$ cat src/rtl/instr_queue.sv
`default_nettype none
// ============================================================================
//  Module      : instr_queue
//  Description : Instruction buffer between fetch and decode. Holds up to
//                DEPTH fetched instructions with their PC and branch_id in
//                FIFO order, with valid/ready handshakes on both sides, a
//                full flush on redirect, and combinational RV32I field and
//                immediate extraction of the head entry.
//  Revision    : 1.0 - initial release
// ============================================================================
module instr_queue #(
    parameter int DEPTH = 4,
    parameter int BID_W = 3
) (
    input  logic                     clk,
    input  logic                     rst,
    input  logic                     flush,

    // Fetch side
    input  logic                     enq_valid,
    output logic                     enq_ready,
    input  logic [31:0]              enq_instr,
    input  logic [31:0]              enq_pc,
    input  logic [BID_W-1:0]         enq_bid,

    // Decode side
    output logic                     deq_valid,
    input  logic                     deq_ready,
    output logic [31:0]              deq_instr,
    output logic [31:0]              deq_pc,
    output logic [BID_W-1:0]         deq_bid,
    output logic [$clog2(DEPTH):0]   count,

    // Head-entry decode fields
    output logic [6:0]               opcode,
    output logic [2:0]               funct3,
    output logic [6:0]               funct7,
    output logic [4:0]               rs1,
    output logic [4:0]               rs2,
    output logic [4:0]               rd,
    output logic [31:0]              i_imm,
    output logic [31:0]              s_imm,
    output logic [31:0]              b_imm,
    output logic [31:0]              u_imm,
    output logic [31:0]              j_imm
);

    // Index width and pointer width (one extra wrap bit distinguishes
    // full from empty when the index bits are equal).
    localparam int AW    = $clog2(DEPTH);
    localparam int PTR_W = AW + 1;

    // ------------------------------------------------------------------
    // Storage and pointers
    // ------------------------------------------------------------------
    logic [31:0]      instr_q [DEPTH];
    logic [31:0]      pc_q    [DEPTH];
    logic [BID_W-1:0] bid_q   [DEPTH];

    logic [PTR_W-1:0] head_q, head_d;
    logic [PTR_W-1:0] tail_q, tail_d;

    logic [AW-1:0]    w_head_idx;
    logic [AW-1:0]    w_tail_idx;
    logic [PTR_W-1:0] w_count;
    logic             w_full;
    logic             w_empty;
    logic             w_enq_fire;
    logic             w_deq_fire;
    logic [31:0]      w_head_instr;

    assign w_head_idx = head_q[AW-1:0];
    assign w_tail_idx = tail_q[AW-1:0];

    // Occupancy is the pointer difference; modular arithmetic on PTR_W bits
    // handles the wrap bit naturally for power-of-two depths.
    assign w_count = tail_q - head_q;
    assign w_full  = (w_count == PTR_W'(DEPTH));
    assign w_empty = (w_count == '0);

    // Ready is independent of deq_ready: no combinational path from decode
    // back to fetch, at the cost of refusing enqueue when full even if the
    // head is leaving this cycle.
    assign enq_ready  = !w_full && !flush;
    assign deq_valid  = !w_empty && !flush;

    assign w_enq_fire = enq_valid && enq_ready;
    assign w_deq_fire = deq_valid && deq_ready;

    assign count      = w_count;

    // Pointer next-state: flush collapses both pointers to zero, otherwise
    // each advances on its own handshake.
    always_comb begin
        head_d = head_q;
        tail_d = tail_q;
        if (flush) begin
            head_d = '0;
            tail_d = '0;
        end else begin
            if (w_enq_fire) begin
                tail_d = tail_q + PTR_W'(1);
            end
            if (w_deq_fire) begin
                head_d = head_q + PTR_W'(1);
            end
        end
    end

    // Pointer registers.
    always_ff @(posedge clk) begin
        if (rst) begin
            head_q <= '0;
            tail_q <= '0;
        end else begin
            head_q <= head_d;
            tail_q <= tail_d;
        end
    end

    // Entry storage: reset clears every entry so the head reads zero out of
    // reset; flush deliberately leaves contents untouched.
    always_ff @(posedge clk) begin
        if (rst) begin
            for (int e = 0; e < DEPTH; e++) begin
                instr_q[e] <= '0;
                pc_q[e]    <= '0;
                bid_q[e]   <= '0;
            end
        end else if (w_enq_fire) begin
            instr_q[w_tail_idx] <= enq_instr;
            pc_q[w_tail_idx]    <= enq_pc;
            bid_q[w_tail_idx]   <= enq_bid;
        end
    end

    // ------------------------------------------------------------------
    // Head entry presentation (not gated by deq_valid; decode qualifies)
    // ------------------------------------------------------------------
    assign w_head_instr = instr_q[w_head_idx];
    assign deq_instr    = w_head_instr;
    assign deq_pc       = pc_q[w_head_idx];
    assign deq_bid      = bid_q[w_head_idx];

    // RV32I field slicing and immediate sign extension of the head word.
    always_comb begin
        opcode = w_head_instr[6:0];
        funct3 = w_head_instr[14:12];
        funct7 = w_head_instr[31:25];
        rs1    = w_head_instr[19:15];
        rs2    = w_head_instr[24:20];
        rd     = w_head_instr[11:7];

        i_imm  = {{21{w_head_instr[31]}}, w_head_instr[30:20]};
        s_imm  = {{21{w_head_instr[31]}}, w_head_instr[30:25],
                  w_head_instr[11:7]};
        b_imm  = {{20{w_head_instr[31]}}, w_head_instr[7],
                  w_head_instr[30:25], w_head_instr[11:8], 1'b0};
        u_imm  = {w_head_instr[31:12], 12'h000};
        j_imm  = {{12{w_head_instr[31]}}, w_head_instr[19:12],
                  w_head_instr[20], w_head_instr[30:21], 1'b0};
    end

endmodule
`default_nettype wire

$ cat config.mk
export PLATFORM = ihp-sg13g2
export DESIGN_NAME = instr_queue
export DESIGN_NICKNAME = d
export VERILOG_FILES = /design/src/rtl/instr_queue.sv
export SDC_FILE = /design/constraint.sdc
export NUM_CORES = 1
export LEC_CHECK = 0
export BUFFER_PORTS_ARGS = -buffer_cell sg13g2_buf_2
export CORE_ASPECT_RATIO = 1.1
export CORE_UTILIZATION = 30
export CTS_CLUSTER_DIAMETER = 50
export DETAILED_ROUTE_END_ITERATION = 16
export GPL_ROUTABILITY_DRIVEN = 0
export MAX_ROUTING_LAYER = Metal4
export SETUP_SLACK_MARGIN = 0.1
export SYNTH_ARGS = -nofsm -noshare
export SYNTH_HDL_FRONTEND = slang
export SYNTH_SLANG_ARGS = --single-unit
$ cat constraint.sdc
create_clock -name clk -period 2.4 [get_ports clk]
set_clock_uncertainty 0.2 [all_clocks]
set_input_delay 0.48 -clock clk [delete_from_list [all_inputs] [get_ports clk]]
set_output_delay 0.48 -clock clk [all_outputs]
set_load 0.05 [all_outputs]
---- Word-level counts from Yosys, hierarchy flattened ----
Memory sizes are Yosys's and may differ from the RTL's. A register that Yosys moved wholly into a read port is not among the register bits.
Cells that the tools add are included.
word-level totals
  register bits after elaboration ......... 6
  latch bits .............................. 0
  RAM bits ................................ 268
  bits in read-only memories .............. 0
  bits of input ports ..................... 72
  output and inout port bits .............. 264
  logic and storage cells ................. 41
  memories ................................ 3
cells by class
  add/subtract/negate cells ............... 3
  $mul .................................... 0
  divide/modulo/power cells ............... 0
  magnitude comparators ................... 0
  equal/unequal tests ..................... 1
  shift-type cells ........................ 0
  mux-type cells .......................... 20
  bitwise operators ....................... 0
  reduce and logical (&&, ||, !) cells .... 12
memories
  name     depth  bits a word  read ports  clocked after Yosys merged registers in  write ports  RTL line  source
  instr_q  4      32           1           1                                        4            56        logic [31:0] instr_q [DEPTH];
  pc_q     4      32           1           1                                        4            57        logic [31:0] pc_q [DEPTH];
  bid_q    4      3            1           1                                        4            58        logic [BID_W-1:0] bid_q [DEPTH];
operators by type and width
  cell                                                            number
  32-bit two-way mux                                              2
  32-bit OR reduction                                             2
  2-bit two-way mux                                               9
  1-bit two-way mux                                               8
  3-bit by 1-bit adder with 3-bit output (second input constant)  2
  1-bit logical AND                                               4
  3-bit == test (second input constant)                           1
  1-bit zero test                                                 3
  3-bit zero test                                                 1
  3-bit two-way mux                                               1
  3-bit OR reduction                                              1
  3-bit subtractor                                                1
  2-bit OR reduction                                              1

---- Longest topological paths before layout ----
Gate-level depths: netlist (run 1).
  depth in word-level cells ............... 10
  depth in mapped cells ................... 9
  gate-level depth less buffers ........... 4

---- Worst setup path after synthesis (run 1) ----
No wires, ideal clock.
  kind .................................... reg-to-output
  start point ............................. register with a tool-made name
  end point ............................... output port b_imm[13]
  arrival time ............................ 1.590 ns
  required time ........................... 1.720 ns
  slack ................................... 0.130 ns
  stages on the path, launching flop included .. 5
  path buffers ............................ 3
  cell sequence ........................... dfrbpq_1 > buf_1 > buf_2 > mux4_1 > buf_1
RTL lines
  element    RTL line  source
  to (decl)  43        output logic [31:0] b_imm,

==> results.sh, run 1 <==
export IMPL_worstMarginPinSlew_ns=0.543
export IMPL_syn_inst=1286
export IMPL_reg2reg_to="instr_q[0][10]$_SDFFCE_PN0P_"
export IMPL_post_dp_area_mm2=0.0302
export IMPL_postRouteAntennaNets=0
export IMPL_fin_tns_setup_ns=0
export IMPL_maxSlewHeadroom_pct=78.3
export IMPL_holdPathEnd="bid_q[3][1]$_DFFE_PP_"
export IMPL_cts_max_path_buffers=3
export IMPL_number_of_global_route_vias_before_repair=10750
export IMPL_yosysWarnings=1
export IMPL_timing_hold_violations_final=0
export IMPL_critical_path_class="reg2out"
export IMPL_place_hpwl_um=44000
export IMPL_fanout_violations=0
export IMPL_power_density_mw_per_mm2=409
export IMPL_drt_total_wl_um=57000
export IMPL_die_width_um=319
export IMPL_floorplan_die_area_mm2=0.111
export IMPL_cts_buffers=65
export IMPL_hold_path_class="reg2reg"
export IMPL_initial_utilization_pct=30.3
export IMPL_drive_above_1_share_pct=25.5
export IMPL_syn_area_per_cell_um2=20.7
export IMPL_clock_fmax_ghz=0.447
export IMPL_firstDrtPassIters=4
export IMPL_post_drt_via_cell_ratio=5.26
export IMPL_path_clk_slew_ns=0.02
export IMPL_num_fill_cells=5303
export IMPL_cp_max_fo=8
export IMPL_global_route_usage_total_pct=9.12
export IMPL_rr_startpoint="tail_q[0]$_SDFFE_PP0P_"
export IMPL_height_of_the_die_um=347
export IMPL_clock_sink_count=276
export IMPL_port_buffers=321
export IMPL_ctsRootBufferMaster="buf_16"
export IMPL_worstSkewPairLatency_ns=0.28
export IMPL_finalSetupViolCount=0
export IMPL_power_leakage_nw=3610
export IMPL_clock_tree_htree_level_count=3
export IMPL_maxCapViolCount=0
export IMPL_rsz0062_at_grt="yes"
export IMPL_syn_to_final_growth_pct=27.9
export IMPL_stdcell_area_mm2=0.0340
export IMPL_cp_required_ns=1.72
export IMPL_final_period_minus_worst_setup_slack_ns=2.24
export IMPL_well_tap_count=0
export IMPL_first_iter_violations=461
export IMPL_synth_ff_latch_count=276
export IMPL_crit_path_top_delay_cell="mux4_1"
export IMPL_ys_seq_area_share_pct=50.8
export IMPL_min_path_cells=1
export IMPL_irDropWorstVdd_v=0.00783
export IMPL_drcViolationCount=0
export IMPL_detail_route_wl_per_cell_um=30.5
export IMPL_number_of_antenna_violations_at_the_first_check_in_global_routing=0
export IMPL_pin_count=336
export IMPL_startpoint_type="flop"
export IMPL_timing_critical_path_cells="mux4_1 -> buf_1 -> buf_8 -> buf_8 -> buf_8 -> buf_4 -> buf_2 -> buf_4 -> buf_4"
export IMPL_timing_final_crit_share_pct=93.2
export IMPL_fp_coreArea_mm2=0.0878
export IMPL_grt_remaining_overflow=0
export IMPL_outcome="completed"
export IMPL_detailroute_via_count=9847
export IMPL_final_max_slew_violation_count=0
export IMPL_wire_length_of_the_first_global_routing_pass_um=84200
export IMPL_cts_tree="built"
export IMPL_grt_max_degree=9
export IMPL_num_nets_final=1902
export IMPL_yosysUniqueCellTypes=30
export IMPL_num_rows=82
export IMPL_synth_area_mm2=0.0266
export IMPL_hold_path_startpoint="bid_q[3][1]$_DFFE_PP_"
export IMPL_slowest_delay_ns=0.28
export IMPL_cts_hold_repair_buffers=0
export IMPL_worst_r2r_path_cells=6
export IMPL_timing_critical_path_to_type="primary output"
export IMPL_timing_critical_path_arrival_ns=1.56
export IMPL_r2r_slack_ns=0.30
-- power by group --
group          internal (W)  switching (W)  total [W]
Clock               0.00460        0.00188    0.00648
Combinational      0.000345       0.000701    0.00105
Sequential          0.00634      0.0000267    0.00636
Total                0.0113        0.00260     0.0139
-- Yosys cell counts --
cell type | n | area [µm²]
inv_1 | 70 | 381
a21oi_2 | 1 | 14.5
nand2b_1 | 5 | 45.4
a21oi_1 | 5 | 45.4
mux2_1 | 203 | 3680
buf_8 | 16 | 377
xnor2_1 | 3 | 43.5
nand4_1 | 3 | 32.7
tiehi | 1 | 7.26
nand2_1 | 5 | 36.3
mux4_1 | 67 | 2550
nor3_2 | 1 | 16.3
nor2b_1 | 203 | 1840
buf_1 | 245 | 1780
or2_1 | 1 | 9.07
a21o_1 | 67 | 851
nor2_2 | 1 | 10.9
and2_1 | 2 | 18.1
nand3_1 | 2 | 18.1
buf_4 | 4 | 58.1
buf_16 | 7 | 318
dfrbpq_1 | 276 | 13500
o21ai_1 | 4 | 36.3
nor3_1 | 69 | 626
nor4_2 | 2 | 43.5
nor2_1 | 3 | 21.8
or3_1 | 3 | 38.1
tielo | 1 | 7.26
buf_2 | 13 | 118
xor2_1 | 3 | 43.5
-- final cells by class --
| type | count | area [µm²] | share of cell area (%) |
|---|---|---|---|
| Inverter | 70 | 381 | 1.12 |
| Tie cell | 290 | 2100 | 6.19 |
| Clock buffer | 77 | 3410 | 10.0 |
| Clock inverter | 30 | 243 | 0.715 |
| Antenna cell | 1 | 5.44 | 0.0160 |
| Timing Repair Buffer | 474 | 4310 | 12.7 |
| Sequential cell | 276 | 13500 | 39.8 |
| Multi-Input combinational cell | 653 | 10000 | 29.5 |
-- worst max-delay path: cells and delay by family (launching register included) --
| family | cells | cell delay, ns |
|---|---|---|
| buffers and inverters | 8 | 0.81 |
| multiplexers | 1 | 0.28 |
| flip-flops | 1 | 0.18 |
-- per-layer routing --
layer | vias up | global-route usage (%) | wire length (µm)
Metal1 | 5304 | - | -
Metal2 | 4459 | 16.3 | 30800
Metal3 | 84 | 10.6 | 25700
Metal4 | 0 | 0.0422 | 470
Metal5 | - | - | 0
-- worst max path at each step --
stage                              from                           to  slack, ns  cells past startpoint
2_1_floorplan                      flop                    b_imm[13]       0.13                      4
3_3_place_gp                      flush     pc_q[0][2]$_SDFFCE_PN0P_       0.19                      6
3_5_place_dp                        rst  instr_q[0][9]$_SDFFCE_PN0P_       0.14                      6
4_1_cts        instr_q[3][31]$_DFFE_PP_                    i_imm[23]       0.07                      8
5_1_grt        instr_q[3][31]$_DFFE_PP_                    j_imm[24]       0.02                      9
6_report                           flop                    j_imm[30]       0.16                      9
-- state kept, by name, indices dropped and copies added (netlist names), named ones only --
signal and count:
bid_q 12, instr_q 128, tail_q 3, pc_q 128
head_q 3
-- metrics by stage --
step	cells	power (W)	hold WS, ns	setup slack, ns	util (%)
6_report	1871	0.0139	0.108	0.164	38.7
5_1_grt	1870	0.0142	0.118	0.0236	38.7
4_1_cts	1868	0.0140	0.109	0.0738	38.7
3_5_place_dp	1760	0.00744	0.102	0.136	34.4
3_3_place_gp	1760	0.00744	0.0977	0.186	34.4
2_1_floorplan	1574	0.00720	0.0912	0.130	-
-- cell families (layout without fill, tap and decap cells) --
family	count (synthesis)	in the layout	synth area share [%]
flops	276	276	50.8
buf+inv	355	651	11.4
simple gates	300	300	10.4
other cells	2	291	0.0546
xor+xnor	6	6	0.327
compound gates	77	77	3.56
mux	270	270	23.4
-- layout by cell type, fill, tap and decap left out, drive strengths merged, types with 5 or more instances in the layout --
| cell | n |
|---|---|
| a21o | 67 |
| tiehi | 276 |
| nor3 | 70 |
| nand2b | 5 |
| nor2b | 203 |
| buf | 551 |
| a21oi | 6 |
| tielo | 14 |
| mux4 | 67 |
| inv | 100 |
| mux2 | 203 |
| dfrbpq | 276 |
| nand2 | 5 |
-- timing repair --
item / 4_1_cts / 5_1_grt
setup endpoints to repair: 66 / 138
setup buffers: 1 / 2
gates resized for setup: 19 / 14
pin swaps: 0 / 0
Note: power is estimated with default switching activity, not from simulation.
==> inputs of run 2 (changes only) <==
CTS_BUF_LIST = sg13g2_buf_8 sg13g2_buf_16   (was default)
clock period = 2.3 ns   (was 2.4 ns; I/O delays follow)
==> results.sh, run 2 (synthesized netlist as in run 1, its figures left out) <==
export IMPL_outcome="completed"
export IMPL_cp_max_fo=8
export IMPL_timing_hold_violations_final=0
export IMPL_postRouteAntennaNets=0
export IMPL_well_tap_count=0
export IMPL_maxSlewHeadroom_pct=86.2
export IMPL_cts_max_path_buffers=3
export IMPL_pin_count=336
export IMPL_total_power_w=0.0144
export IMPL_hold_path_startpoint="pc_q[3][25]$_DFFE_PP_"
export IMPL_initial_utilization_pct=30.3
export IMPL_worst_r2r_path_cells=6
export IMPL_floorplan_die_area_mm2=0.111
export IMPL_timing_critical_path_arrival_ns=1.45
export IMPL_grt_remaining_overflow=0
export IMPL_cts_tree="built"
export IMPL_dpl_cell_count=1758
export IMPL_number_of_antenna_violations_at_the_first_check_in_global_routing=1
export IMPL_port_buffers=321
export IMPL_drive_above_1_share_pct=25.5
export IMPL_rsz0062_at_grt="yes"
export IMPL_reg2reg_to="instr_q[1][12]$_SDFFCE_PN0P_"
export IMPL_timing_final_crit_share_pct=91.6
export IMPL_num_fill_cells=5274
export IMPL_fin_tns_setup_ns=0
export IMPL_final_core_utilization_pct=39.0
export IMPL_wire_length_of_the_first_global_routing_pass_um=83600
export IMPL_final_max_slew_violation_count=0
export IMPL_holdPathEnd="pc_q[3][25]$_DFFE_PP_"
export IMPL_power_leakage_nw=3600
export IMPL_cts_hold_repair_buffers=0
export IMPL_place_hpwl_um=43500
export IMPL_worstMarginPinSlew_ns=0.345
export IMPL_rr_startpoint="tail_q[0]$_SDFFE_PP0P_"
export IMPL_post_drt_via_cell_ratio=5.26
export IMPL_path_clk_slew_ns=0.02
export IMPL_fanout_violations=0
export IMPL_timing_critical_path_to_type="primary output"
export IMPL_cts_buffers=63
export IMPL_first_iter_violations=411
export IMPL_finalSetupViolCount=0
export IMPL_r2r_slack_ns=0.38
export IMPL_grtUsagemetal4_pct=0.111
export IMPL_drcViolationCount=0
export IMPL_layout_commonest_cell="buf_2"
export IMPL_power_density_mw_per_mm2=421
export IMPL_critical_path_class="reg2out"
export IMPL_final_cell_mix="buf_2, tiehi, dfrbpq_1"
export IMPL_clock_sink_count=276
export IMPL_irDropWorstVdd_v=0.00632
export IMPL_insertedDiodeCount=0
export IMPL_worstSkewPairLatency_ns=0.28
export IMPL_cp_required_ns=1.64
export IMPL_syn_to_final_growth_pct=28.7
export IMPL_number_of_global_route_vias_before_repair=10943
export IMPL_global_route_usage_total_pct=9.02
export IMPL_num_rows=82
export IMPL_fp_coreArea_mm2=0.0878
export IMPL_clock_fmax_ghz=0.475
export IMPL_use_metal3_pct=10.7
export IMPL_layout_cells_non_filler=1867
export IMPL_maxCapViolCount=0
export IMPL_clock_tree_htree_level_count=3
export IMPL_height_of_the_die_um=347
export IMPL_min_path_cells=1
export IMPL_detailroute_via_count=9826
export IMPL_firstDrtPassIters=5
export IMPL_detail_route_wl_per_cell_um=30.1
export IMPL_num_nets_final=1899
export IMPL_ctsRootBufferMaster="buf_16"
export IMPL_drt_total_wl_um=56200
export IMPL_die_width_um=319
export IMPL_reg_largest_list="instr_q: 128 flops, pc_q: 128 flops, bid_q: 12 flops"
export IMPL_hold_path_class="reg2reg"
export IMPL_globalRoute_busiestLayer="Metal2"
export IMPL_grt_max_degree=9
export IMPL_startpoint_type="flop"
export IMPL_final_period_minus_worst_setup_slack_ns=2.11
export IMPL_grt_use_metal2_pct=15.8
run 2: cell count changes in the layout (fill, tap and decap cells not counted), moves of 5 or more:
| cell | before | now |
|---|---|---|
| buf_2 | 340 | 330 |
| buf_1 | 104 | 98 |
| inv_1 | 76 | 81 |
| buf_4 | 26 | 20 |
| buf_8 | 8 | 33 |
| inv_4 | 10 | 5 |
run 2: report_power, final:
| part | internal (W) | switching [W] |
|---|---|---|
| registers | 0.00661 | 0.0000267 |
| logic | 0.000383 | 0.000734 |
| clock network | 0.00475 | 0.00190 |
run 2: stage by stage:
stage | setup slack (ns) | hold WS (ns) | instance area (µm²)
2_1_floorplan | 0.0503 | 0.0912 | 28700
3_3_place_gp | 0.209 | 0.0983 | 30200
3_5_place_dp | 0.149 | 0.104 | 30200
4_1_cts | 0.0854 | 0.110 | 34000
5_1_grt | 0.0601 | 0.118 | 34200
6_report | 0.194 | 0.107 | 34200
run 2: worst max-delay path by stage:
stage	endpoint	depth (start not counted)
6_report	j_imm[22]	8
5_1_grt	j_imm[22]	8
4_1_cts	j_imm[24]	8
3_5_place_dp	pc_q[3][5]$_DFFE_PP_	7
3_3_place_gp	pc_q[3][4]$_DFFE_PP_	7
2_1_floorplan	b_imm[13]	4
run 2: worst max-delay path: stages (launching register included):
cell	delay, ns
dfrbpq_2	0.20
mux4_1	0.27
buf_1	0.10
buf_4	0.10
buf_4	0.11
buf_8	0.09
buf_8	0.08
buf_8	0.09
buf_4	0.13
run 2: area by class of cell:
class	count	area [µm²]	area share, %
multi-input cells	653	10000	29.3
inverters	70	381	1.11
clock inverters	26	187	0.546
repair buffers	473	4610	13.5
tie cells	290	2100	6.15
flip-flops and latches	276	13500	39.5
clock buffers	79	3390	9.90
run 2: timing repair:
| action | CTS | global route |
|---|---|---|
| setup buffers | 2 | 2 |
| resized for setup | 46 | 22 |
| setup endpoints to repair | 158 | 111 |
run 2: routing by layer:
layer,wire [µm],up-vias
Metal1,-,5308
Metal2,30100,4442
Metal5,0,-
Metal3,25600,76
Metal4,530,0
==> inputs of run 3 (changes only) <==
CORE_UTILIZATION = 52   (was 30)
CTS_BUF_LIST = default   (was sg13g2_buf_8 sg13g2_buf_16)
PLACE_DENSITY = 0.78   (was default)
==> results.sh, run 3 (synthesized netlist as in run 1, its figures left out) <==
export IMPL_cts_max_path_buffers=3
export IMPL_fanout_violations=0
export IMPL_initial_utilization_pct=52.8
export IMPL_drt_total_wl_um=51200
export IMPL_well_tap_count=0
export IMPL_finalSetupViolCount=0
export IMPL_rsz0062_at_grt="yes"
export IMPL_grtUsagemetal4_pct=0
export IMPL_number_of_global_route_vias_before_repair=10662
export IMPL_cp_max_fo=8
export IMPL_timing_critical_path_arrival_ns=1.45
export IMPL_maxCapViolCount=0
export IMPL_cts_buffers=51
export IMPL_layout_commonest_cell="buf_2"
export IMPL_total_power_w=0.0129
export IMPL_grt_use_metal2_pct=23.5
export IMPL_die_width_um=251
export IMPL_slowest_delay_ns=0.32
export IMPL_syn_to_final_growth_pct=24.7
export IMPL_cts_tree="built"
export IMPL_final_max_slew_violation_count=0
export IMPL_post_dp_area_mm2=0.0302
export IMPL_use_metal3_pct=15.5
export IMPL_power_density_mw_per_mm2=389
export IMPL_crit_path_frequent_cell="buf_2"
export IMPL_floorplan_die_area_mm2=0.0682
export IMPL_timing_hold_violations_final=0
export IMPL_critical_path_class="reg2out"
export IMPL_hold_path_class="reg2reg"
export IMPL_num_rows=62
export IMPL_irDropWorstVdd_v=0.00700
export IMPL_maxSlewHeadroom_pct=87.7
export IMPL_insertedDiodeCount=0
export IMPL_postRouteAntennaNets=0
export IMPL_final_period_minus_worst_setup_slack_ns=2.11
export IMPL_num_fill_cells=2309
export IMPL_wire_length_of_the_first_global_routing_pass_um=77100
export IMPL_place_hpwl_um=39800
export IMPL_cts_hold_repair_buffers=0
export IMPL_globalRoute_busiestLayer="Metal2"
export IMPL_clock_fmax_ghz=0.475
export IMPL_global_route_usage_total_pct=13.2
export IMPL_drcViolationCount=0
export IMPL_power_leakage_nw=1330
export IMPL_num_nets_final=1885
export IMPL_path_clk_slew_ns=0.02
export IMPL_detailroute_via_count=9791
export IMPL_post_drt_via_cell_ratio=5.33
export IMPL_clock_tree_htree_level_count=3
export IMPL_number_of_antenna_violations_at_the_first_check_in_global_routing=0
export IMPL_drive_above_1_share_pct=24.3
export IMPL_worstMarginPinSlew_ns=0.309
export IMPL_pin_count=336
export IMPL_outcome="completed"
export IMPL_worstSkewPairLatency_ns=0.31
export IMPL_detail_route_wl_per_cell_um=27.9
export IMPL_timing_critical_path_to_type="primary output"
export IMPL_fp_coreArea_mm2=0.0504
export IMPL_cp_required_ns=1.64
export IMPL_grt_remaining_overflow=0
export IMPL_fin_tns_setup_ns=0
export IMPL_firstDrtPassIters=4
export IMPL_final_cell_mix="buf_2, tiehi, dfrbpq_1"
export IMPL_ctsRootBufferMaster="buf_8"
export IMPL_grt_max_degree=9
export IMPL_height_of_the_die_um=272
export IMPL_clock_sink_count=276
export IMPL_final_critical_path_setup_slack_ns=0.194
export IMPL_reg_largest_list="instr_q: 128 flops, pc_q: 128 flops, bid_q: 12 flops"
export IMPL_stdcell_area_mm2=0.0332
export IMPL_timing_final_crit_share_pct=91.6
export IMPL_port_buffers=321
export IMPL_crit_path_top_delay_cell="mux4_1"
export IMPL_first_iter_violations=414
export IMPL_startpoint_type="flop"
export IMPL_timing_critical_path_cells="buf_2 -> buf_2 -> mux4_1 -> buf_2"
export IMPL_final_hold_worst_slack_ns=0.107
export IMPL_dp_slack_ns=0.115
[run 3: final cells by class]
cell class	instances	area (µm²)	area share [%]
timing repair buffer	471	4450	13.4
clock buffer	62	2530	7.63
tie	290	2100	6.35
clock inverter	16	127	0.383
inverter	70	381	1.15
sequential	276	13500	40.8
multi-input combinational	653	10000	30.3
[run 3: critical path, delay by kind of cell (launching register included)]
family | cells | cell delay [ns]
buffers and inverters | 3 | 0.62
DFF | 1 | 0.20
muxes | 1 | 0.32
[run 3: per-layer routing]
layer,wire (µm),up-vias
Metal1,-,5272
Metal2,27000,4442
Metal3,23600,77
Metal4,630,0
Metal5,0,-
[run 3: power breakdown]
part	total, W	internal, W	switching, W
combinational	0.00111	0.000378	0.000728
sequential	0.00663	0.00661	0.0000264
clock	0.00516	0.00353	0.00163
total	0.0129	0.0105	0.00239
[run 3: final timing paths]
check	from	to	slack [ns]	cells past startpoint
min	instr_q[3][0]$_DFFE_PP_	instr_q[3][0]$_DFFE_PP_	0.11	1
max reg2reg	tail_q[1]$_SDFFE_PP0P_	pc_q[2][1]$_SDFFCE_PN0P_	0.38	6
max	flop	rd[2]	0.19	4
min reg2reg	instr_q[3][0]$_DFFE_PP_	instr_q[3][0]$_DFFE_PP_	0.11	1
[run 3: stage by stage]
step	instances	utilization, %
after CTS	1836	65.4
after floorplan	1574	-
after global placement	1757	59.9
after detailed placement	1757	59.9
after global routing	1838	65.8
final	1838	65.8
[run 3: repair_timing]
item	4_1_cts	5_1_grt
setup buffers	1	2
gates cloned	0	0
endpoints found under the hold margin	0	0
endpoints found under the setup margin	154	47
resized for setup	30	20
